This run uses the ASAP7 PDK with modified .lib files. The gates' delay, capacitance and power values were changed, so the results differ from those of the original ASAP7. The other PDK files (.lef, .gds, wire RC) are unchanged.

<file path="config.mk">
export PLATFORM = asap7
export DESIGN_NAME = rx_backend
export DESIGN_NICKNAME = d
export VERILOG_FILES = /design/src/rtl/uart_pkg.sv /design/src/rtl/sync_fifo.sv /design/src/rtl/rx_backend.sv
export SDC_FILE = /design/constraint.sdc
export NUM_CORES = 1
export LEC_CHECK = 0
export BUFFER_PORTS_ARGS = -buffer_cell BUFx2_ASAP7_75t_R
export CORE_MARGIN = 0.5
export CORE_UTILIZATION = 59
export CORNER = TC
export DETAILED_ROUTE_END_ITERATION = 7
export HOLD_SLACK_MARGIN = 8.0
export PLACE_DENSITY = 0.8
export SLEW_MARGIN = 15
export SYNTH_ARGS = -nofsm -noshare
export SYNTH_HDL_FRONTEND = slang
export SYNTH_SLANG_ARGS = --single-unit
export TC_NLDM_LIB_FILES = /design/modified/asap7sc7p5t_AO_RVT_TT_nldm_211120.lib /design/modified/asap7sc7p5t_INVBUF_RVT_TT_nldm_220122.lib /design/modified/asap7sc7p5t_OA_RVT_TT_nldm_211120.lib /design/modified/asap7sc7p5t_SIMPLE_RVT_TT_nldm_211120.lib /design/modified/asap7sc7p5t_SEQ_RVT_TT_nldm_220123.lib
</file>
<file path="constraint.sdc">
# times in ps, capacitances in fF
create_clock -name clk_i -period 470 [get_ports clk_i]
set_input_delay 47 -clock clk_i [delete_from_list [all_inputs] [get_ports clk_i]]
set_output_delay 47 -clock clk_i [all_outputs]
set_load 5 [all_outputs]
</file>
<file path="src/rtl/uart_pkg.sv">
// Shared UART definitions: parity/data-size encodings and the receive FIFO entry.
package uart_pkg;

  localparam logic [1:0] PARITY_NONE = 2'b00;
  localparam logic [1:0] PARITY_EVEN = 2'b01;
  localparam logic [1:0] PARITY_ODD  = 2'b10;

  localparam logic DS_8 = 1'b0;
  localparam logic DS_7 = 1'b1;

  typedef struct packed {
    logic       fe;
    logic       pe;
    logic [7:0] data;
  } rx_entry_t;

endpackage

</file>
<file path="src/rtl/sync_fifo.sv">
// Generic single-clock FIFO with head read straight from storage (no read latency).
module sync_fifo #(
  parameter  int WIDTH = 10,
  parameter  int DEPTH = 8,
  localparam int AW    = $clog2(DEPTH)
) (
  input  logic             clk_i,
  input  logic             rst_ni,
  input  logic             push_i,
  input  logic [WIDTH-1:0] wdata_i,
  input  logic             pop_i,
  output logic [WIDTH-1:0] rdata_o,
  output logic             full_o,
  output logic             empty_o,
  output logic [AW:0]      count_o
);

  logic [WIDTH-1:0] mem [DEPTH];
  logic [AW-1:0]    wr_ptr_reg;
  logic [AW-1:0]    rd_ptr_reg;
  logic [AW:0]      count_reg;
  logic             do_push;
  logic             do_pop;

  assign empty_o = (count_reg == '0);
  assign full_o  = (count_reg == (AW+1)'(DEPTH));
  assign do_pop  = pop_i && !empty_o;
  // A pop in the same cycle frees the slot, so a push into a full FIFO still lands.
  assign do_push = push_i && (!full_o || do_pop);

  always_ff @(posedge clk_i) begin
    if (do_push) mem[wr_ptr_reg] <= wdata_i;
  end

  always_ff @(posedge clk_i or negedge rst_ni) begin
    if (!rst_ni) begin
      wr_ptr_reg <= '0;
      rd_ptr_reg <= '0;
      count_reg  <= '0;
    end else begin
      if (do_push) wr_ptr_reg <= wr_ptr_reg + 1'b1;
      if (do_pop)  rd_ptr_reg <= rd_ptr_reg + 1'b1;
      case ({do_push, do_pop})
        2'b10:   count_reg <= count_reg + 1'b1;
        2'b01:   count_reg <= count_reg - 1'b1;
        default: count_reg <= count_reg;
      endcase
    end
  end

  assign rdata_o = empty_o ? '0 : mem[rd_ptr_reg];
  assign count_o = count_reg;

endmodule

</file>
<file path="src/rtl/rx_backend.sv">
// UART receive back end: decodes frames per control register, queues them with
// parity/framing flags and keeps a sticky overrun flag.
module rx_backend
  import uart_pkg::*;
#(
  parameter int DEPTH = 8
) (
  input  logic                     clk_i,
  input  logic                     rst_ni,
  input  logic                     cr_ds_i,
  input  logic [1:0]               cr_p_i,
  input  logic                     cr_s_i,
  input  logic [10:0]              frame_i,
  input  logic                     frame_valid_i,
  input  logic                     rd_i,
  input  logic                     clr_ovr_i,
  output logic [7:0]               rd_data_o,
  output logic                     rd_pe_o,
  output logic                     rd_fe_o,
  output logic                     rd_valid_o,
  output logic [$clog2(DEPTH):0]   count_o,
  output logic                     ovr_o
);

  rx_entry_t  dec_entry;
  rx_entry_t  head_entry;
  logic       par_en;
  logic       par_bit;
  logic [3:0] stop_idx;
  logic       fifo_full;
  logic       fifo_empty;
  logic       ovr_reg;

  always_comb begin
    dec_entry      = '0;
    par_en         = (cr_p_i == PARITY_EVEN) || (cr_p_i == PARITY_ODD);
    par_bit        = (cr_ds_i == DS_7) ? frame_i[7] : frame_i[8];
    dec_entry.data = (cr_ds_i == DS_7) ? {1'b0, frame_i[6:0]} : frame_i[7:0];
    // First stop bit sits right after the data bits, shifted by one when parity is present.
    stop_idx       = ((cr_ds_i == DS_7) ? 4'd7 : 4'd8) + {3'b000, par_en};
    dec_entry.fe   = !frame_i[stop_idx] || (cr_s_i && !frame_i[stop_idx + 4'd1]);
    if (cr_p_i == PARITY_EVEN)
      dec_entry.pe = ^{dec_entry.data, par_bit};
    else if (cr_p_i == PARITY_ODD)
      dec_entry.pe = !(^{dec_entry.data, par_bit});
  end

  sync_fifo #(
    .WIDTH ($bits(rx_entry_t)),
    .DEPTH (DEPTH)
  ) u_fifo (
    .clk_i   (clk_i),
    .rst_ni  (rst_ni),
    .push_i  (frame_valid_i),
    .wdata_i (dec_entry),
    .pop_i   (rd_i),
    .rdata_o (head_entry),
    .full_o  (fifo_full),
    .empty_o (fifo_empty),
    .count_o (count_o)
  );

  // A frame is lost only when full with no pop freeing a slot; setting beats clearing.
  always_ff @(posedge clk_i or negedge rst_ni) begin
    if (!rst_ni)                                   ovr_reg <= 1'b0;
    else if (frame_valid_i && fifo_full && !rd_i)  ovr_reg <= 1'b1;
    else if (clr_ovr_i)                            ovr_reg <= 1'b0;
  end

  assign rd_data_o  = head_entry.data;
  assign rd_pe_o    = head_entry.pe;
  assign rd_fe_o    = head_entry.fe;
  assign rd_valid_o = !fifo_empty;
  assign ovr_o      = ovr_reg;

endmodule

</file>
<file path="asap7_excerpts/config.mk">
# From asap7/config.mk (excerpt)
# The design's config.mk overrides what is set with ?=.
export DONT_USE_CELLS          = *x1p*_ASAP7* *xp*_ASAP7*
export DONT_USE_CELLS          += SDF* ICG*
export PLACE_DENSITY ?= 0.60
export MIN_ROUTING_LAYER       ?= M2
export MIN_CLK_ROUTING_LAYER   ?= M4
export MAX_ROUTING_LAYER       ?= M7
</file>
<file path="asap7_excerpts/tech.lef">
# From asap7/lef/asap7_tech_1x_201209.lef (excerpt)
LAYER M1
  TYPE ROUTING ;
  DIRECTION VERTICAL ;
  PITCH 0.036 ;
  WIDTH 0.018 ;
END M1
LAYER M2
  TYPE ROUTING ;
  DIRECTION HORIZONTAL ;
  WIDTH 0.018 ;
  PITCH 0.045 0.036 ;
END M2
LAYER M3
  TYPE ROUTING ;
  DIRECTION VERTICAL ;
  PITCH 0.036 ;
  WIDTH 0.018 ;
END M3
LAYER M4
  TYPE ROUTING ;
  DIRECTION HORIZONTAL ;
  PITCH 0.048 ;
  WIDTH 0.024 ;
END M4
LAYER M5
  TYPE ROUTING ;
  DIRECTION VERTICAL ;
  PITCH 0.048 ;
  WIDTH 0.024 ;
END M5
LAYER M6
  TYPE ROUTING ;
  DIRECTION HORIZONTAL ;
  PITCH 0.064 ;
  WIDTH 0.032 ;
END M6
LAYER M7
  TYPE ROUTING ;
  DIRECTION VERTICAL ;
  PITCH 0.064 ;
  WIDTH 0.032 ;
  TYPE ROUTING ;
  DIRECTION VERTICAL ;
END M7
# From asap7/lef/asap7sc7p5t_28_R_1x_220121a.lef (excerpt)
SITE asap7sc7p5t
  CLASS CORE ;
  SIZE 0.054 BY 0.270 ;
END asap7sc7p5t
</file>
<file path="asap7_excerpts/setRC.tcl">
# From asap7/setRC.tcl (excerpt)
# Resistance in kohm and capacitance in fF, per um of wire. Final timing uses extracted values instead.
set_layer_rc -layer M2 -resistance 4.62311E-02 -capacitance 1.84542E-01
set_layer_rc -layer M3 -resistance 3.63251E-02 -capacitance 1.53955E-01
set_layer_rc -layer M4 -resistance 2.03083E-02 -capacitance 1.89434E-01
set_layer_rc -layer M5 -resistance 1.93005E-02 -capacitance 1.71593E-01
set_layer_rc -layer M6 -resistance 1.18619E-02 -capacitance 1.76146E-01
set_layer_rc -layer M7 -resistance 1.25311E-02 -capacitance 1.47030E-01
set_wire_rc -signal -resistance 3.23151E-02 -capacitance 1.73323E-01
set_wire_rc -clock -resistance 5.13971E-02 -capacitance 1.44549E-01
</file>
<file path="asap7_excerpts/modified/cells.lib">
/* modified .lib: these are not the original PDK's values */
/* Excerpt of the modified library that the flow read. It holds, for a selection of cell families,
   the type with the most total area after synthesis (run 1). Some cells of the worst setup path
   after layout (run 1) are included. Some of that path's arcs have their delay table, with only the
   index points near the path's slews and loads. Further tables are examples, with their first few
   index points only. All files have the units and conditions of the first. Other cells, attributes
   and tables are omitted. */
/* /design/modified/asap7sc7p5t_AO_RVT_TT_nldm_211120.lib (modified) */
library (asap7sc7p5t_AO_RVT_TT_nldm_211120) {
  delay_model : table_lookup;
  capacitive_load_unit (1,ff);
  leakage_power_unit : "1pW";
  time_unit : "1ps";
  voltage_unit : "1V";
  nom_voltage : 0.7;
  lu_table_template (delay_template_7x7_x1) {
    variable_1 : input_net_transition;
    variable_2 : total_output_net_capacitance;
  }
  power_lut_template (power_template_7x7_x1) {
    variable_1 : input_transition_time;
    variable_2 : total_output_net_capacitance;
  }
  cell (AO21x1_ASAP7_75t_R) {
    area : 0.08748;
    leakage_power () {
      value : 95.8531;
    }
    pin (Y) {
      direction : output;
      function : "(A1 * A2) + (B)";
      max_capacitance : 46.08;
      timing () {
        related_pin : "A1";
        timing_sense : positive_unate;
        timing_type : combinational;
        cell_rise (delay_template_7x7_x1) {
          index_1 ("5, 10");
          index_2 ("0.72, 1.44, 2.88");
          values ( \
            "14.6408, 17.5144, 22.7361", \
            "15.6136, 18.4858, 23.7027" \
          );
        }
      }
      internal_power () {
        related_pin : "B";
        when : "(!A1 * !A2)";
        rise_power (power_template_7x7_x1) {
          index_1 ("5, 10, 20");
          index_2 ("0.72, 1.44");
          values ( \
            "0.130383, 0.135613", \
            "0.125016, 0.129951", \
            "0.119758, 0.123917" \
          );
        }
      }
    }
    pin (A1) {
      direction : input;
      capacitance : 0.511543;
    }
    pin (A2) {
      direction : input;
      capacitance : 0.524418;
    }
    pin (B) {
      direction : input;
      capacitance : 0.525078;
    }
  }
}
/* /design/modified/asap7sc7p5t_INVBUF_RVT_TT_nldm_220122.lib (modified) */
library (asap7sc7p5t_INVBUF_RVT_TT_nldm_211120) {
  lu_table_template (delay_template_7x7_x1) {
    variable_1 : input_net_transition;
    variable_2 : total_output_net_capacitance;
  }
  cell (BUFx2_ASAP7_75t_R) {
    area : 0.0729;
    leakage_power () {
      value : 111.869;
    }
    pin (Y) {
      direction : output;
      function : "A";
      max_capacitance : 92.16;
      timing () {
        related_pin : "A";
        timing_sense : positive_unate;
        timing_type : combinational;
        cell_fall (delay_template_7x7_x1) {
          index_1 ("10, 20, 40");
          index_2 ("2.88, 5.76");
          values ( \
            "27.6374, 33.9008", \
            "31.9147, 38.0984", \
            "39.7717, 46.0598" \
          );
        }
      }
    }
    pin (A) {
      direction : input;
      capacitance : 0.454137;
    }
  }
  cell (BUFx6f_ASAP7_75t_R) {
    area : 0.1458;
    pin (Y) {
      direction : output;
      function : "A";
      max_capacitance : 184.32;
      timing () {
        related_pin : "A";
        timing_sense : positive_unate;
        timing_type : combinational;
        cell_fall (delay_template_7x7_x1) {
          index_1 ("5, 10, 20");
          index_2 ("46.08, 92.16");
          values ( \
            "49.2699, 79.3795", \
            "51.4669, 81.5965", \
            "55.6418, 85.7133" \
          );
        }
      }
    }
    pin (A) {
      direction : input;
      capacitance : 1.02244;
    }
  }
  cell (INVx1_ASAP7_75t_R) {
    area : 0.04374;
    leakage_power () {
      value : 27.6258;
    }
    pin (Y) {
      direction : output;
      function : "!A";
      max_capacitance : 46.08;
      timing () {
        related_pin : "A";
        timing_sense : negative_unate;
        timing_type : combinational;
        cell_rise (delay_template_7x7_x1) {
          index_1 ("5, 10");
          index_2 ("0.72, 1.44, 2.88");
          values ( \
            "6.07829, 8.6603, 13.7064", \
            "7.65544, 10.222, 15.2354" \
          );
        }
      }
    }
    pin (A) {
      direction : input;
      capacitance : 0.700519;
    }
  }
}
/* /design/modified/asap7sc7p5t_OA_RVT_TT_nldm_211120.lib (modified) */
library (asap7sc7p5t_OA_RVT_TT_nldm_211120) {
  lu_table_template (delay_template_7x7_x1) {
    variable_1 : input_net_transition;
    variable_2 : total_output_net_capacitance;
  }
  power_lut_template (power_template_7x7_x1) {
    variable_1 : input_transition_time;
    variable_2 : total_output_net_capacitance;
  }
  cell (OA211x2_ASAP7_75t_R) {
    area : 0.11664;
    leakage_power () {
      value : 142.601;
    }
    pin (Y) {
      direction : output;
      function : "(A1 * B * C) + (A2 * B * C)";
      max_capacitance : 92.16;
      timing () {
        related_pin : "A2";
        timing_sense : positive_unate;
        timing_type : combinational;
        cell_fall (delay_template_7x7_x1) {
          index_1 ("160, 320");
          index_2 ("1.44, 2.88");
          values ( \
            "77.4129, 82.4312", \
            "102.146, 107.534" \
          );
        }
      }
      internal_power () {
        related_pin : "C";
        when : "(!A1 * A2 * B)";
        rise_power (power_template_7x7_x1) {
          index_1 ("5, 10, 20");
          index_2 ("1.44, 2.88, 5.76");
          values ( \
            "0.231713, 0.239324, 0.249048", \
            "0.229286, 0.237068, 0.247461", \
            "0.227557, 0.234743, 0.244511" \
          );
        }
      }
    }
    pin (A1) {
      direction : input;
      capacitance : 0.580829;
    }
    pin (A2) {
      direction : input;
      capacitance : 0.615121;
    }
    pin (B) {
      direction : input;
      capacitance : 0.468636;
    }
    pin (C) {
      direction : input;
      capacitance : 0.4813;
    }
  }
}
/* /design/modified/asap7sc7p5t_SIMPLE_RVT_TT_nldm_211120.lib (modified) */
library (asap7sc7p5t_SIMPLE_RVT_TT_nldm_211120) {
  lu_table_template (delay_template_7x7_x1) {
    variable_1 : input_net_transition;
    variable_2 : total_output_net_capacitance;
  }
  cell (AND3x1_ASAP7_75t_R) {
    area : 0.08748;
    pin (Y) {
      direction : output;
      function : "(A * B * C)";
      max_capacitance : 46.08;
      timing () {
        related_pin : "B";
        timing_sense : positive_unate;
        timing_type : combinational;
        cell_fall (delay_template_7x7_x1) {
          index_1 ("5, 10, 20");
          index_2 ("0.72, 1.44, 2.88, 5.76");
          values ( \
            "11.9075, 14.0913, 18.0938, 25.8292", \
            "13.4153, 15.6081, 19.6162, 27.3551", \
            "16.2018, 18.3996, 22.4135, 30.1752" \
          );
        }
      }
    }
    pin (A) {
      direction : input;
      capacitance : 0.678218;
    }
    pin (B) {
      direction : input;
      capacitance : 0.635967;
    }
    pin (C) {
      direction : input;
      capacitance : 0.635133;
    }
  }
  cell (AND4x1_ASAP7_75t_R) {
    area : 0.10206;
    leakage_power () {
      value : 86.6001;
    }
    pin (Y) {
      direction : output;
      function : "(A * B * C * D)";
      max_capacitance : 46.08;
    }
    pin (A) {
      direction : input;
      capacitance : 0.683813;
    }
    pin (B) {
      direction : input;
      capacitance : 0.635399;
    }
    pin (C) {
      direction : input;
      capacitance : 0.6317;
    }
    pin (D) {
      direction : input;
      capacitance : 0.652946;
    }
  }
  cell (FAx1_ASAP7_75t_R) {
    area : 0.20412;
    leakage_power () {
      value : 135.801;
    }
    pin (CON) {
      direction : output;
      function : "(!A * !B) + (!A * !CI) + (!B * !CI)";
      max_capacitance : 46.08;
      timing () {
        related_pin : "A";
        timing_sense : negative_unate;
        timing_type : combinational;
        cell_rise (delay_template_7x7_x1) {
          index_1 ("5, 10");
          index_2 ("0.72, 1.44");
          values ( \
            "14.1834, 18.344", \
            "15.3648, 19.5652" \
          );
        }
      }
    }
    pin (SN) {
      direction : output;
      function : "(A * B * !CI) + (A * !B * CI) + (!A * B * CI) + (!A * !B * !CI)";
      max_capacitance : 46.08;
    }
    pin (A) {
      direction : input;
      capacitance : 2.00966;
    }
    pin (B) {
      direction : input;
      capacitance : 2.19638;
    }
    pin (CI) {
      direction : input;
      capacitance : 1.64391;
    }
  }
  cell (NAND2x1_ASAP7_75t_R) {
    area : 0.08748;
    leakage_power () {
      value : 40.1436;
    }
    pin (Y) {
      direction : output;
      function : "(!A) + (!B)";
      max_capacitance : 46.08;
      timing () {
        related_pin : "A";
        timing_sense : negative_unate;
        timing_type : combinational;
        cell_rise (delay_template_7x7_x1) {
          index_1 ("5, 10, 20");
          index_2 ("0.72, 1.44, 2.88");
          values ( \
            "8.30168, 10.673, 15.2982", \
            "9.674, 12.1232, 16.733", \
            "12.6006, 15.0036, 19.6705" \
          );
        }
      }
    }
    pin (A) {
      direction : input;
      capacitance : 0.831754;
    }
    pin (B) {
      direction : input;
      capacitance : 0.831878;
    }
  }
  cell (NOR2x1_ASAP7_75t_R) {
    area : 0.08748;
    leakage_power () {
      value : 68.1121;
    }
    pin (Y) {
      direction : output;
      function : "(!A * !B)";
      max_capacitance : 46.08;
      timing () {
        related_pin : "A";
        timing_sense : negative_unate;
        timing_type : combinational;
        cell_rise (delay_template_7x7_x1) {
          index_1 ("5, 10, 20");
          index_2 ("0.72, 1.44");
          values ( \
            "7.12204, 9.27502", \
            "8.27587, 10.4459", \
            "10.1078, 12.5224" \
          );
        }
      }
    }
    pin (A) {
      direction : input;
      capacitance : 0.841142;
    }
    pin (B) {
      direction : input;
      capacitance : 0.854431;
    }
  }
  cell (OR3x1_ASAP7_75t_R) {
    area : 0.08748;
    leakage_power () {
      value : 77.0535;
    }
    pin (Y) {
      direction : output;
      function : "(A) + (B) + (C)";
      max_capacitance : 46.08;
      timing () {
        related_pin : "C";
        timing_sense : positive_unate;
        timing_type : combinational;
        cell_fall (delay_template_7x7_x1) {
          index_1 ("20, 40, 80");
          index_2 ("0.72, 1.44, 2.88");
          values ( \
            "37.395, 41.7052, 48.8159", \
            "41.8205, 46.1731, 53.333", \
            "48.1572, 52.6948, 60.1033" \
          );
        }
      }
    }
    pin (A) {
      direction : input;
      capacitance : 0.567849;
    }
    pin (B) {
      direction : input;
      capacitance : 0.53094;
    }
    pin (C) {
      direction : input;
      capacitance : 0.531214;
    }
  }
  cell (TIEHIx1_ASAP7_75t_R) {
    area : 0.04374;
    leakage_power () {
      value : 0.640088;
    }
    pin (H) {
      direction : output;
      function : "1";
    }
  }
  cell (XNOR2x2_ASAP7_75t_R) {
    area : 0.16038;
    leakage_power () {
      value : 104.076;
    }
    pin (Y) {
      direction : output;
      function : "(A * B) + (!A * !B)";
      max_capacitance : 92.16;
      timing () {
        related_pin : "A";
        timing_sense : positive_unate;
        timing_type : combinational;
        when : "B";
        cell_rise (delay_template_7x7_x1) {
          index_1 ("5, 10, 20");
          index_2 ("1.44, 2.88, 5.76");
          values ( \
            "21.0035, 24.5481, 30.6354", \
            "22.1109, 25.655, 31.7435", \
            "24.2671, 27.7996, 33.8654" \
          );
        }
      }
    }
    pin (A) {
      direction : input;
      capacitance : 0.81703;
    }
    pin (B) {
      direction : input;
      capacitance : 0.789892;
    }
  }
}
/* /design/modified/asap7sc7p5t_SEQ_RVT_TT_nldm_220123.lib (modified) */
library (asap7sc7p5t_SEQ_RVT_TT_nldm_220123) {
  lu_table_template (delay_template_7x7) {
    variable_1 : input_net_transition;
    variable_2 : total_output_net_capacitance;
  }
  power_lut_template (passive_power_template_7x1) {
    variable_1 : input_transition_time;
  }
  cell (DFFASRHQNx1_ASAP7_75t_R) {
    area : 0.37908;
    pin (QN) {
      direction : output;
      function : "IQN";
      max_capacitance : 46.08;
      timing () {
        related_pin : "CLK";
        timing_sense : non_unate;
        timing_type : rising_edge;
        cell_fall (delay_template_7x7) {
          index_1 ("20, 40");
          index_2 ("0.72, 1.44");
          values ( \
            "39.0219, 42.9875", \
            "42.8694, 46.8397" \
          );
        }
      }
    }
    pin (CLK) {
      direction : input;
      capacitance : 0.495302;
    }
    pin (D) {
      direction : input;
      capacitance : 0.600997;
    }
    pin (RESETN) {
      direction : input;
      capacitance : 0.791575;
    }
    pin (SETN) {
      direction : input;
      capacitance : 1.15501;
    }
    ff (IQN,IQNN) {
      clear : "!SETN";
      clocked_on : "CLK";
      next_state : "!D";
      preset : "!RESETN";
    }
  }
  cell (DFFHQNx1_ASAP7_75t_R) {
    area : 0.2916;
    leakage_power () {
      value : 98.7869;
    }
    pin (QN) {
      direction : output;
      function : "IQN";
      max_capacitance : 46.08;
    }
    pin (CLK) {
      direction : input;
      capacitance : 0.507968;
      internal_power () {
        when : "(!D * !QN)";
        fall_power (passive_power_template_7x1) {
          index_1 ("5, 10");
          values ( \
            "0.516453, 0.513365" \
          );
        }
      }
    }
    pin (D) {
      direction : input;
      capacitance : 0.59794;
    }
    ff (IQN,IQNN) {
      clocked_on : "CLK";
      next_state : "!D";
    }
  }
}
</file>
Results with the modified .lib:
# Word-level counts from Yosys, hierarchy flattened
# Memories as Yosys holds them, arrays and structs flattened.
# Cells that the tools add are included.
[word_totals] register_bits=11 ramBits=80 inputBits=20 out_inout_bits=16 elab_cells=51 memories=1
[memory_table] name="u_fifo.mem" words=8 word_bits=10 rd=1 rd_ports_with_merged_regs=0 wr=1 line_no="sync_fifo.sv:18" rtl="logic [WIDTH-1:0] mem [DEPTH];"
[op_classes] add_sub_neg=6 magnitude_cmp=2 eq_ne=5 mux=15 n_reduce_logical=18
[ops] operator="$lt A4 B5 Y1 const B" n=2
[ops] operator="$mux W10" n=1
[ops] operator="$mux W1" n=9
[ops] operator="$reduce_xor A9 Y1" n=1
[ops] operator="$add A4 B1 Y4 const B" n=2
[ops] operator="$bmux W1 S4" n=2
[ops] operator="$mux W8" n=1
[ops] operator="$pmux W4 S2" n=1
[ops] operator="$add A3 B1 Y3 const B" n=2
[ops] operator="$logic_not A1 Y1" n=6
[ops] operator="$logic_and A1 B1 Y1" n=5
[ops] operator="$add A4 B1 Y4" n=1
[ops] operator="$eq A2 B1 Y1 const B" n=2
[ops] operator="$eq A2 B2 Y1 const B" n=2
[ops] operator="$eq A4 B4 Y1 const B" n=1
[ops] operator="$logic_not A4 Y1" n=1
[ops] operator="$mux W4" n=1
[ops] operator="$reduce_bool A2 Y1" n=2
[ops] operator="$sub A4 B1 Y4 const B" n=1
[ops] operator="$logic_or A1 B1 Y1" n=3

# Longest topological paths before layout
# Gate-level depths: netlist (run 1).
[depth] depth_word=9 mapped_depth=9 mapped_depth_nobuf=8

# Modules after synthesis
# Synthesis (run 1) repeated with hierarchy kept, for this count alone.
[unflattened] hier_cells=607 area_unflattened_um2=71.398
[modules_own_cells] mod="sync_fifo" instances=1 cells_each=567 area_each_um2=66.966
[modules_own_cells] mod="rx_backend" instances=1 cells_each=40 area_each_um2=4.432

# Worst setup path before layout (run 1)
# No wires, ideal clock.
[synth_path] path_type="flip-flop to flip-flop" startpoint="reg u_fifo.count_reg[3], in the netlist u_fifo.count_o[3]" endpoint="reg u_fifo.count_reg[2], in the netlist u_fifo.count_o[2]" t_arrival_ps=265.6 setup_slack_ps=191.5 stages_incl_launch_ff=10 n_path_buf=1 period_less_slack_ps=278.5 path_cell_list="DFFASRHQNx1 BUFx6f INVx1 OAI21x1 NOR2x1 FAx1 INVx1 OR3x1 OA21x2 XNOR2x2"
[synth_via] elab_chain_len=7 word_cells_on_any_way=11
[synth_rtl] element="start, declared" line_no="sync_fifo.sv:21" rtl="logic [AW:0] count_reg;"
[synth_rtl] element="start signal, assigned" line_no="sync_fifo.sv:44" rtl="2'b10: count_reg <= count_reg + 1'b1;"
[synth_rtl] element="start signal, assigned" line_no="sync_fifo.sv:45" rtl="2'b01: count_reg <= count_reg - 1'b1;"
[synth_rtl] element="start signal, assigned" line_no="sync_fifo.sv:46" rtl="default: count_reg <= count_reg;"
[synth_rtl] element="$logic_not A4 Y1" line_no="sync_fifo.sv:25" rtl="assign empty_o = (count_reg == '0);"
[synth_rtl] element="$logic_not A1 Y1" line_no="sync_fifo.sv:27" rtl="assign do_pop = pop_i && !empty_o;"
[synth_rtl] element="$logic_and A1 B1 Y1" line_no="sync_fifo.sv:27"
[synth_rtl] element="$logic_or A1 B1 Y1" line_no="sync_fifo.sv:29" rtl="assign do_push = push_i && (!full_o || do_pop);"
[synth_rtl] element="$logic_and A1 B1 Y1" line_no="sync_fifo.sv:29"
[synth_rtl] element="$eq A2 B1 Y1 / $eq A2 B2 Y1 (equally long branches)" line_no="sync_fifo.sv:43" rtl="case ({do_push, do_pop})"
[synth_rtl] element="$pmux W4 S2 / $reduce_bool A2 Y1 (equally long branches)"
# Several ways; a longest one is shown, not always the timed one.
# A chain may end at the register's enable or synchronous reset.

# Final worst setup path (run 1)
[layout_path] startpoint="reg u_fifo.rd_ptr_reg[0]" endpoint="out rd_fe_o"
[layout_via] elab_chain_len=2
[layout_rtl] element="start, declared" line_no="sync_fifo.sv:20" rtl="logic [AW-1:0] rd_ptr_reg;"
[layout_rtl] element="start signal, assigned" line_no="sync_fifo.sv:42" rtl="if (do_pop) rd_ptr_reg <= rd_ptr_reg + 1'b1;"
[layout_rtl] element="$mem_v2 Z8 W10"
[layout_rtl] element="$mux W10" line_no="sync_fifo.sv:51" rtl="assign rdata_o = empty_o ? '0 : mem[rd_ptr_reg];"
[layout_rtl] element="end, declared" line_no="rx_backend.sv:19" rtl="output logic rd_fe_o,"
# No other way between the ends.

# Cells and area after synthesis (run 1), for the excerpt's cell types
[synth_cells_by_type] cell_type="DFFHQNx1" n=80 total_area_um2=23.328
[synth_cells_by_type] cell_type="AO21x1" n=65 total_area_um2=5.686
[synth_cells_by_type] cell_type="OA211x2" n=44 total_area_um2=5.132
[synth_cells_by_type] cell_type="NOR2x1" n=55 total_area_um2=4.811
[synth_cells_by_type] cell_type="NAND2x1" n=53 total_area_um2=4.636
[synth_cells_by_type] cell_type="DFFASRHQNx1" n=11 total_area_um2=4.170
[synth_cells_by_type] cell_type="AND4x1" n=33 total_area_um2=3.368
[synth_cells_by_type] cell_type="INVx1" n=56 total_area_um2=2.449
[synth_cells_by_type] cell_type="OR3x1" n=23 total_area_um2=2.012
[synth_cells_by_type] cell_type="AND3x1" n=21 total_area_um2=1.837
[synth_cells_by_type] cell_type="BUFx2" n=25 total_area_um2=1.822
[synth_cells_by_type] cell_type="XNOR2x2" n=9 total_area_um2=1.443
[synth_cells_by_type] cell_type="BUFx6f" n=9 total_area_um2=1.312
[synth_cells_by_type] cell_type="FAx1" n=1 total_area_um2=0.204
[synth_cells_by_type] cell_type="TIEHIx1" n=1 total_area_um2=0.044
[synth_cells_by_type] cell_type="other types (18)" n=82 total_area_um2=8.996
[synth_cells_by_type] cell_type="total" n=568 total_area_um2=71.252

# Slew, load and delay along the final worst setup path (run 1)
# With extracted wires. A load is pins plus wire; the timer also models wire resistance, so a delay can differ from the table's value at that load.
[layout_path_start] path_type="flip-flop to output port" launch_clock_arrival_ps=79.5
[layout_path_arcs] cell_type="DFFASRHQNx1" arc="CLK to QN" edge_in_out="rise to fall" wire_delay_in_ps=0.0 input_slew_ps=35.4 load_fF=1.06 arc_delay_ps=43.8
[layout_path_arcs] cell_type="BUFx6f" arc="A to Y" edge_in_out="fall to fall" wire_delay_in_ps=0.1 input_slew_ps=16.4 load_fF=70.76 arc_delay_ps=44.6
[layout_path_arcs] cell_type="OA211x2" arc="A2 to Y" edge_in_out="fall to fall" wire_delay_in_ps=53.9 input_slew_ps=194.4 load_fF=1.32 arc_delay_ps=82.3
[layout_path_arcs] cell_type="OR3x1" arc="C to Y" edge_in_out="fall to fall" wire_delay_in_ps=0.3 input_slew_ps=21.8 load_fF=0.67 arc_delay_ps=37.5
[layout_path_arcs] cell_type="AND3x1" arc="B to Y" edge_in_out="fall to fall" wire_delay_in_ps=0.0 input_slew_ps=15.5 load_fF=1.46 arc_delay_ps=17.1
[layout_path_arcs] cell_type="BUFx2" arc="A to Y" edge_in_out="fall to fall" wire_delay_in_ps=0.3 input_slew_ps=11.9 load_fF=5.17 arc_delay_ps=33.1
[layout_path_end] t_arrival_ps=393.0 required_ps=423.0 setup_slack_ps=30.0

Results with the modified .lib:
==> reports/metrics.yaml, run 1 <==
drt:
  routedLengthm2_um: 505
  ant_nets: 0
  routed_wl_um: 1300
  dr.pass1.iters: 4
  vias: 4934
  drc: 0
  vias_per_cell: 7.34
  wl_per_cell_um: 1.94
  wl_m4_um: 125
  route.m3.wl_um: 648
  drt_iter0_markers: 121
sta:
  finalHoldViolations: 0
  tns_ps: 0
  fmax_mhz: 2270
  fin_skew_ps: 5.48
  min_period_ps: 440
  slew_violations: 0
  finalSetupViolations: 0
  fin_ws_ps: 30.0
  slew_headroom_pct: 32.6
  tightestPinTransition_ps: 216
  rsz0062_at_grt: "no"
  fin_crit_sh_pct: 93.6
  timing.hold.ws_ps: 11.2
floorplan:
  num_rows: 40
  die_x_um: 12.0
  core_um2: 118
  start_util_pct: 60.5
  die_area_um2: 144
  die_h_um: 12.0
  num_io_pins: 36
critical_path:
  cpMaxStageDelayCell: "OA211x2"
  critPathArrivalTime_ps: 393
  end_kind: "output pin"
  crit_path_max_fanout: 83
  crit_start: "u_fifo.rd_ptr_reg[0]"
  cp-start-kind: "flip-flop"
  crit_type: "flip-flop to output pin"
  crit_required_ps: 423
  path_cells: "BUFx6f, OA211x2, OR3x1, AND3x1, BUFx2"
  r2r-start: "u_fifo.count_o[3]"
  crit_path_max_incr_delay_ps: 82
yosys:
  synth_flop_cell: "DFFHQNx1"
  avgSynthCellArea_um2: 0.125
  async_flop_share_pct: 12.1
  yosysTopAreaCell: "DFFHQNx1"
  synthTopCellsByCount: "80 x DFFHQNx1, 65 x AO21x1, 56 x INVx1, 55 x NOR2x1, 53 x NAND2x1"
  synth_seq_cells: 91
  synth.most_common_cell: "DFFHQNx1"
  synth_area_leaders: "DFFHQNx1 33%, AO21x1 8.0%, OA211x2 7.2%, NOR2x1 6.8%, NAND2x1 6.5%"
  syn_area_um2: 71.3
  syn_inst: 568
  yosys_warnings: 1
  synth_cell_types: 33
  ys_seq_area_share_pct: 38.6
  synth_top_area_share_pct: 32.7
layout:
  drive_gt1_share_pct: 27.0
  fill_cells: 635
  nNetsFinal: 608
  max_flop_register: "u_fifo.mem"
  diodes: 0
  syn2layout_area_growth_pct: 5.36
  fin_area_um2: 75.1
  largest_register_ff_count: 80
placed_design:
  dp.final_hpwl_um: 848
  place_area_um2: 72.2
  gp_congestion: 0.557
  pre_cts_slack_ps: 133
  io_buffers: 35
pwr:
  combPwrFrac_pct: 54.2
  seqPwrFrac_pct: 33.9
  p_clk_share_pct: 11.9
  power_mw: 1.40
  p_per_area_nw_per_um2: 18600
  p_int_mw: 0.871
  leakage_nw: 37.5
  vdd_drop_max_v: 0.0100
  switching_share_pct: 37.6
  p_switching_mw: 0.525
grt:
  grt_pass1_wl_um: 2140
  grt_max_degree: 84
  track_usage_pct: 11.4
  grt_pass1_vias: 4462
  grt-ovfl-total: 0
clock_tree:
  htree_levels: 3
  clockBufferDepth: 2
  cts_inserted_buffers: 9
  root_buffer: "BUFx4"
  postCtsSetupBuffers: 0
  cts.clk_slew.worst_paths_ps: 35
  cts_repair_resize_count: 0
  cts_tree: "done"
  cts_sinks: 91
  clkLatencyLatePin_ps: 80
hold_path:
  min-delay-path-class: "input port to flip-flop"
  hp-start: "frame_i[4]"
outcome:
  status: "completed"
run:
  drv_cap: 0
## cell type report
| cell class | count | area, µm² | area share [%] |
|---|---|---|---|
| clock buffers | 10 | 1.36 | 1.81 |
| inverters | 56 | 2.45 | 3.26 |
| repair buffers | 48 | 3.60 | 4.80 |
| multi-input cells | 370 | 36.6 | 48.8 |
| tie cells | 11 | 0.481 | 0.641 |
| well taps | 80 | 2.33 | 3.11 |
| clock inverters | 6 | 0.744 | 0.990 |
| flip-flops and latches | 91 | 27.5 | 36.6 |
## cells in the final DEF (no fill, tap or decap), types with 3 or more instances in the layout
master       instances
DFFHQNx1            80
BUFx2               45
OR2x2                3
BUFx4                9
AO21x1              65
XNOR2x2              9
XOR2x2               4
NAND2x1             53
OA21x2              11
OR3x1               23
INVx4                3
INVx1               56
OR5x1                8
OAI21x1              5
TIEHIx1             11
AND4x1              33
AND3x1              21
NOR2x1              55
AND2x2              19
AND4x2               3
OA211x2             44
DFFASRHQNx1         11
## per-layer routing
metal	track usage [%]	part of all wire, %	vias to the layer above
M1	-	-	1944
M2	27.5	39	2660
M3	22.9	50	298
M4	1.96	9.6	32
M5	3.12	1.8	0
M6	0	0	0
M7	0	0	-
## repair_timing
| item | in CTS | in global routing |
|---|---|---|
| endpoints found under the hold margin | 27 | 9 |
| endpoints found under the setup margin | 0 | 0 |
| hold buffers | 7 | 3 |
## logic make-up (layout without fill, tap and decap cells)
family,after synthesis,in the layout,synth area share (%)
simple gates,225,225,29.4
compound gates,129,129,18.3
fa+ha+maj,1,1,0.286
buf+inv,106,120,9.97
xor+xnor,15,15,3.42
other cells,1,11,0.0614
flops,91,91,38.6
## through the flow
stage / instances / utilization (%)
after floorplan: 578 / -
after global placement: 646 / 61.3
after detailed placement: 646 / 61.3
after CTS: 669 / 63.5
after global routing: 672 / 63.7
final: 672 / 63.7
## critical path: cells and delay by family, from the launching register on
family / cells / cell delay (ps)
AO/OA/AOI/OAI: 1 / 82
buffers and inverters: 2 / 78
flip-flops: 1 / 44
AND/OR/NAND/NOR: 2 / 55
## path summary, 6_finish.rpt
kind,slack [ps],depth (start not counted),to
worst min register to register,42,1,ovr_o
worst max-delay path,30,5,rd_fe_o
worst max register to register,145,5,u_fifo.mem[3][8]
worst min-delay path,11,2,u_fifo.mem[0][4]
min in group asynchronous,16,3,u_fifo.rd_ptr_reg[0]
max in group asynchronous,435,3,u_fifo.rd_ptr_reg[1]
## power by group through the flow
stage,Combinational (mW),Clock [mW],Sequential (mW)
3_5_place_dp,0.750,0,0.484
5_1_grt,0.787,0.173,0.482
3_3_place_gp,0.742,0,0.483
2_1_floorplan,0.708,0,0.460
6_report,0.757,0.166,0.474
4_1_cts,0.753,0.166,0.474
(Power assumes the default switching activity.)
==> inputs of run 2 (changes only) <==
--- a/config.mk
+++ b/config.mk
@@ -7,11 +7,10 @@
 export LEC_CHECK = 0
 export BUFFER_PORTS_ARGS = -buffer_cell BUFx2_ASAP7_75t_R
 export CORE_MARGIN = 0.5
-export CORE_UTILIZATION = 59
+export CORE_UTILIZATION = 40
 export CORNER = TC
 export DETAILED_ROUTE_END_ITERATION = 7
 export HOLD_SLACK_MARGIN = 8.0
-export PLACE_DENSITY = 0.8
 export SLEW_MARGIN = 15
 export SYNTH_ARGS = -nofsm -noshare
 export SYNTH_HDL_FRONTEND = slang
Results with the modified .lib:
==> run 2 against run 1 <==
Compared with the run above:
- total power grew 1.2%
- worst setup slack gained 19 ps
- utilization shrank 20 points
- critical path type unchanged
- non-clock buffer count grew 3
- critical endpoint is now rd_pe_o
- sequential share of layout area shrank 0.56 points
- combinational power is essentially flat
==> reports/metrics.yaml, run 2 (synthesis gave the netlist of run 1 again) <==
clock_tree:
  root_buffer: "BUFx4"
  htree_levels: 3  # unchanged
  cts_sinks: 91  # unchanged
  cts_tree: "done"
  postCtsSetupBuffers: 0  # unchanged
  cts_inserted_buffers: 9  # unchanged
  clockBufferDepth: 2  # unchanged
  hold_buffers: 9  # +2
  cts.clk_slew.worst_paths_ps: 37  # +2 ps
  cts_repair_resize_count: 0  # unchanged
  clkLatencyLatePin_ps: 80  # about the same
sta:
  rsz0062_at_grt: "no"
  fin_ws_ps: 48.7  # +18.7 ps
  slew_violations: 0  # unchanged
  min_period_ps: 421  # -18.7 ps
  tightestPinTransition_ps: 161  # -54.4 ps
  fmax_mhz: 2370  # +4.4%
  tns_ps: 0  # unchanged
  slew_headroom_pct: 49.6  # +17 points
  finalSetupViolations: 0  # unchanged
  finalHoldViolations: 0  # unchanged
  fin_crit_sh_pct: 89.6  # -4.0 points
  fin_skew_ps: 5.81  # +0.327 ps
run:
  drv_cap: 0  # unchanged
floorplan:
  die_x_um: 14.3  # +20%
  start_util_pct: 40.5  # -20 points
  die_area_um2: 206  # +43%
  core_um2: 176  # +49%
  num_rows: 49  # +23%
  num_io_pins: 36  # unchanged
  die_h_um: 14.3  # +20%
critical_path:
  cp-start-kind: "flip-flop"
  crit_path_max_incr_delay_ps: 95  # +12 ps
  crit_path_max_fanout: 22  # -73%
  path_delay_family: "flip-flops"
  path_cells: "BUFx6f, NAND2x1, OA211x2, OR3x1, AND3x1, BUFx2"
  reg2reg_depth: 5  # unchanged
  crit_required_ps: 423  # about the same
  crit_type: "flip-flop to output pin"
  cp.depth: 6  # +1
  path_buf_inv: 2  # unchanged
  end_kind: "output pin"
  critPathArrivalTime_ps: 374  # -19 ps
  cpMaxStageDelayCell: "DFFASRHQNx1"
grt:
  grt_pass1_wl_um: 2260  # +5.7%
  grt_max_degree: 24  # -71%
  grt_pass1_vias: 4523  # +1.4%
  track_usage_pct: 8.67  # -2.7 points
  grt-ovfl-total: 0  # unchanged
layout:
  diodes: 0  # unchanged
  fill_cells: 919  # +45%
  final_cell_mix: "80 x DFFHQNx1, 65 x AO21x1, 56 x INVx1"
  final_common_cell: "DFFHQNx1"
  nNetsFinal: 611  # +0.49%
  drive_gt1_share_pct: 27.4  # +0.37 points
  syn2layout_area_growth_pct: 7.00
  fin_area_um2: 76.2  # +1.6%
  largest_register_ff_count: 80  # unchanged
  max_flop_register: "u_fifo.mem"
pwr:
  p_per_area_nw_per_um2: 18500  # -0.40%
  leakage_nw: 37.8  # +1.1%
  vdd_drop_max_v: 0.00385  # -62%
drt:
  wl_per_cell_um: 2.08  # +6.9%
  routed_wl_um: 1440  # +10%
  vias: 4951  # +0.34%
  drc: 0  # unchanged
  drt_iter0_markers: 110  # -9.1%
  ant_nets: 0  # unchanged
  dr.pass1.iters: 4  # unchanged
  vias_per_cell: 7.14  # -2.7%
hold_path:
  min-delay-path-class: "input port to flip-flop"
  whs_path_depth: 3  # +1
placed_design:
  pre_cts_slack_ps: 128  # -5.67 ps
  gp_congestion: 0.557  # about the same
  place_area_um2: 73.1  # +1.1%
  io_buffers: 35  # unchanged
  dp.final_hpwl_um: 982  # +16%
outcome:
  status: "completed"
[run 2: cell count changes in the layout (fill, tap and decap cells not counted)]
| cell | change |
|---|---|
| INVx6 | +1 |
| BUFx6f | +2 |
| CKINVDCx5p33 | +1 |
| INVx4 | -3 |
| BUFx2 | +1 |
| INVx5 | +1 |
[run 2: cell type report]
type	count	area [µm²]	area share (%)
repair buffers	51	3.97	5.20
clock inverters	6	1.02	1.34
flip-flops and latches	91	27.5	36.1
inverters	56	2.45	3.21
well taps	98	2.86	3.75
tie cells	11	0.481	0.631
clock buffers	10	1.36	1.78
multi-input cells	370	36.6	48.0
[run 2: where the power goes]
group | internal, mW | total, mW | switching, mW
Clock | 0.0789 | 0.173 | 0.0943
Sequential | 0.387 | 0.485 | 0.0974
Combinational | 0.410 | 0.754 | 0.344
Total | 0.877 | 1.41 | 0.536
[run 2: layer usage]
layer / wire [µm] / vias to the layer above / global-route usage (%)
M1: - / 1950 / -
M2: 585 / 2741 / 19.9
M3: 735 / 230 / 18.2
M4: 95 / 30 / 2.00
M5: 22 / 0 / 1.76
M6: 0 / 0 / 0
M7: 0 / - / 0
[run 2: tightest hold or removal path: cells and delay by family]
family          cells  cell delay [ps]
simple gates        1               26
buf+inv             1               22
compound gates      1               10
[run 2: stage by stage]
stage / power [mW] / utilization (%) / hold WS (ps) / std cells
final: 1.41 / 43.4 / 11.8 / 693
after floorplan: 1.17 / - / 32.6 / 578
after detailed placement: 1.25 / 41.6 / 44.1 / 666
after global placement: 1.24 / 41.6 / 43.8 / 666
after global routing: 1.46 / 43.4 / 8.42 / 693
after CTS: 1.42 / 43.3 / 8.87 / 691
[run 2: path summary, 6_finish.rpt]
| path | from | slack, ps | to |
|---|---|---|---|
| setup / recovery | u_fifo.rd_ptr_reg[0] | 49 | rd_pe_o |
| hold / removal | rd_i | 12 | ovr_o |
| setup reg to reg | u_fifo.count_o[3] | 139 | u_fifo.mem[6][8] |
| hold reg to reg | ovr_o | 43 | ovr_o |
| max in group asynchronous | rst_ni | 430 | u_fifo.wr_ptr_reg[1] |
| min in group asynchronous | rst_ni | 18 | ovr_o |
==> inputs of run 3 (changes only) <==
--- a/config.mk
+++ b/config.mk
@@ -6,7 +6,7 @@
 export NUM_CORES = 1
 export LEC_CHECK = 0
 export BUFFER_PORTS_ARGS = -buffer_cell BUFx2_ASAP7_75t_R
-export CORE_MARGIN = 0.5
+export CORE_MARGIN = 1
 export CORE_UTILIZATION = 40
 export CORNER = TC
 export DETAILED_ROUTE_END_ITERATION = 7
@@ -14,5 +14,7 @@
 export SLEW_MARGIN = 15
 export SYNTH_ARGS = -nofsm -noshare
 export SYNTH_HDL_FRONTEND = slang
+export SYNTH_HIERARCHICAL = 1
+export SYNTH_MINIMUM_KEEP_SIZE = 0
 export SYNTH_SLANG_ARGS = --single-unit
 export TC_NLDM_LIB_FILES = /design/modified/asap7sc7p5t_AO_RVT_TT_nldm_211120.lib /design/modified/asap7sc7p5t_INVBUF_RVT_TT_nldm_220122.lib /design/modified/asap7sc7p5t_OA_RVT_TT_nldm_211120.lib /design/modified/asap7sc7p5t_SIMPLE_RVT_TT_nldm_211120.lib /design/modified/asap7sc7p5t_SEQ_RVT_TT_nldm_220123.lib
Results with the modified .lib:
==> run 3 against run 2 <==
Compared with the run above:
- clock power fell by 8%
- register-to-register slack worse by 35 ps
- routed wire length is 8.4% higher
==> reports/metrics.yaml, run 3 <==
critical_path:
  crit_type: "flip-flop to output pin"
  cp-start-kind: "flip-flop"
  crit_required_ps: 423  # about the same
  end_kind: "output pin"
  crit_start: "u_fifo/rd_ptr_reg[0]"
  r2r-start: "u_fifo/count_o[0]"
  crit_path_max_fanout: 25  # +14%
  critPathArrivalTime_ps: 390  # +16 ps
drt:
  wl_m4_um: 144  # +52%
  vias: 5183  # +4.7%
  wl_per_cell_um: 2.16  # +4.1%
  drc: 0  # unchanged
  vias_per_cell: 7.18  # +0.48%
  routed_wl_um: 1560  # +8.4%
  ant_nets: 0  # unchanged
  dr.pass1.iters: 4  # unchanged
  drt_iter0_markers: 109  # -0.91%
  routedLengthm2_um: 651  # +11%
  route.m3.wl_um: 743  # +1.1%
clock_tree:
  cts_sinks: 91  # unchanged
  cts.clk_slew.worst_paths_ps: 37  # about the same
  cts_inserted_buffers: 9  # unchanged
  postCtsSetupBuffers: 0  # unchanged
  htree_levels: 3  # unchanged
  root_buffer: "BUFx4"
  clkLatencyLatePin_ps: 79  # about the same
  cts_tree: "done"
  clockBufferDepth: 2  # unchanged
pwr:
  p_per_area_nw_per_um2: 18300  # -0.99%
  seqPwrFrac_pct: 34.4  # about the same
  combPwrFrac_pct: 54.1  # +0.7 points
  switching_share_pct: 39.9  # +2.0 points
  p_int_mw: 0.839  # -4.3%
  leakage_nw: 39.0  # +3.2%
  power_mw: 1.40  # -1.2%
  p_switching_mw: 0.557  # +3.9%
  p_clk_share_pct: 11.4  # -0.9 points
  vdd_drop_max_v: 0.00382  # -0.73%
layout:
  fill_cells: 910  # -0.98%
  multi_input_area_um2: 35.5  # -3.1%
  drive_gt1_share_pct: 23.1  # -4.3 points
  final_common_cell: "INVx1"
  syn2layout_area_growth_pct: 6.58
  seqCellArea_um2: 27.5  # unchanged
  fin_area_um2: 76.1  # -0.19%
  largest_register_ff_count: 80  # unchanged
  nNetsFinal: 640  # +4.7%
  max_flop_register: "u_fifo/mem"
  final_cell_mix: "100 x INVx1, 98 x AO21x1, 80 x DFFHQNx1"
  diodes: 0  # unchanged
yosys:
  synth_area_leaders: "DFFHQNx1 33%, AO21x1 12%, AND3x1 9.2%, INVx1 6.1%, DFFASRHQNx1 5.8%"
  syn_area_um2: 71.4  # +0.20%
  synthSimpleGateAreaFrac_pct: 24.6  # -4.8 points
  synth_cell_types: 35  # +6.1%
  synth.most_common_cell: "INVx1"
  synthTopCellsByCount: "100 x INVx1, 98 x AO21x1, 80 x DFFHQNx1, 75 x AND3x1, 48 x BUFx2"
  synth_top_area_share_pct: 32.7  # -0.067 points
  yosysTopAreaCell: "DFFHQNx1"
  synth-compound-area-share_pct: 22.0  # +3.7 points
  syn_inst: 607  # +6.9%
  synthXorXnorAreaFrac_pct: 2.80  # -0.62 points
  synth_flop_cell: "DFFHQNx1"
  avgSynthCellArea_um2: 0.118  # -6.2%
  synth_comb_area_leader: "simple AND/OR/NAND/NOR gates"
  synth_seq_cells: 91  # unchanged
  async_flop_share_pct: 12.1  # unchanged
  ys_seq_area_share_pct: 38.5  # -0.079 points
  yosys_warnings: 33  # +32
  yosys.area_share.adder_pct: 0.286  # -0.00058 points
sta:
  finalHoldViolations: 0  # unchanged
  finalSetupViolations: 0  # unchanged
  fin_crit_sh_pct: 93.0  # +3.4 points
  fmax_mhz: 2290  # -3.6%
  tns_ps: 0  # unchanged
  fin_ws_ps: 32.8  # -15.9 ps
  slew_headroom_pct: 54.1  # +4.6 points
  rsz0062_at_grt: "no"
  tightestPinTransition_ps: 147  # -14.6 ps
  min_period_ps: 437  # +15.9 ps
  slew_violations: 0  # unchanged
  fin_skew_ps: 5.74  # -0.0696 ps
  timing.hold.ws_ps: 17.5  # +5.77 ps
floorplan:
  num_rows: 49  # unchanged
  die_x_um: 15.4  # +7.1%
  die_area_um2: 236  # +15%
  start_util_pct: 40.6  # +0.083 points
  num_io_pins: 36  # unchanged
  core_um2: 176  # unchanged
  die_h_um: 15.4  # +7.1%
grt:
  grt-ovfl-total: 0  # unchanged
  grt_pass1_wl_um: 2400  # +6.2%
  grt_max_degree: 26  # +8.3%
  grt_pass1_vias: 4724  # +4.4%
  track_usage_pct: 8.16  # -0.52 points
placed_design:
  place_area_um2: 73.7  # +0.92%
  io_buffers: 35  # unchanged
  gp_congestion: 0.546  # -1.8%
  dp.final_hpwl_um: 1060  # +7.8%
  pre_cts_slack_ps: 113  # -14.8 ps
outcome:
  status: "completed"
run:
  drv_cap: 0  # unchanged
hold_path:
  min-delay-path-class: "input port to flip-flop"
  hp-start: "rd_i"
## run 3: changes by cell type after synthesis, sizes merged, moves of 12 or more
cell and change:
AND3 +54, AND4 -23, AO21 +33, INV +45, NAND2 -20, NOR2 -52
OA211 -20, OR4 +12
## run 3: worst max-delay path, cell delays in order, from the launching register on
cell and delay, ps:
DFFASRHQNx1 102, BUFx6f 58, NAND2x1 10, OA211x2 39
OR3x1 41, AND3x1 17, BUFx2 32
## run 3: cells by family (layout without fill, tap and decap cells)
logic type	Yosys count	after routing
other	2	11
XOR/XNOR	12	12
AO/OA/AOI/OAI	155	155
adder cells (fa/ha/maj)	1	1
AND/OR/NAND/NOR	193	193
buffers and inverters	153	161
flip-flops	91	91
## run 3: repair_timing
action / 4_1_cts / 5_1_grt
resized for setup: 0 / 0
setup endpoints to repair: 0 / 0
endpoints found under the hold margin: 12 / 1
hold buffers: 4 / 1
## run 3: through the flow
stage | std cells | utilization, %
after floorplan | 616 | -
after global placement | 701 | 42.0
after detailed placement | 701 | 42.0
after CTS | 721 | 43.3
after global routing | 722 | 43.3
final | 722 | 43.3
## run 3: final timing paths
| check | end | slack, ps | depth (start not counted) |
|---|---|---|---|
| worst max-delay path | rd_data_o[6] | 33 | 6 |
| worst min-delay path | ovr_o | 18 | 3 |
| worst max register to register | u_fifo/count_o[2] | 104 | 10 |
| worst min register to register | u_fifo/mem[5][7] | 48 | 2 |
| max in group asynchronous | u_fifo/wr_ptr_reg[1] | 429 | 3 |
| min in group asynchronous | ovr_o | 18 | 3 |
## run 3: power groups by stage
stage	Sequential [mW]	Clock, mW	Combinational, mW
2_1_floorplan	0.437	0	0.713
3_3_place_gp	0.490	0	0.748
3_5_place_dp	0.491	0	0.752
4_1_cts	0.480	0.162	0.755
5_1_grt	0.488	0.167	0.787
6_report	0.481	0.160	0.755
## run 3: metal layers
layer | track usage, % | vias up | share of wire (%)
M1 | - | 2026 | -
M2 | 19.7 | 2800 | 42
M3 | 16.1 | 328 | 48
M4 | 2.73 | 29 | 9.2
M5 | 1.05 | 0 | 1.3
M6 | 0 | 0 | 0
M7 | 0 | - | 0
## run 3: layout make-up
class	count	share of cell area, %
clock buffer	12	1.86
clock inverter	4	0.766
inverter	101	5.84
multi-input combinational	361	46.6
sequential	91	36.1
tap	98	3.76
tie	11	0.632
timing repair buffer	44	4.37
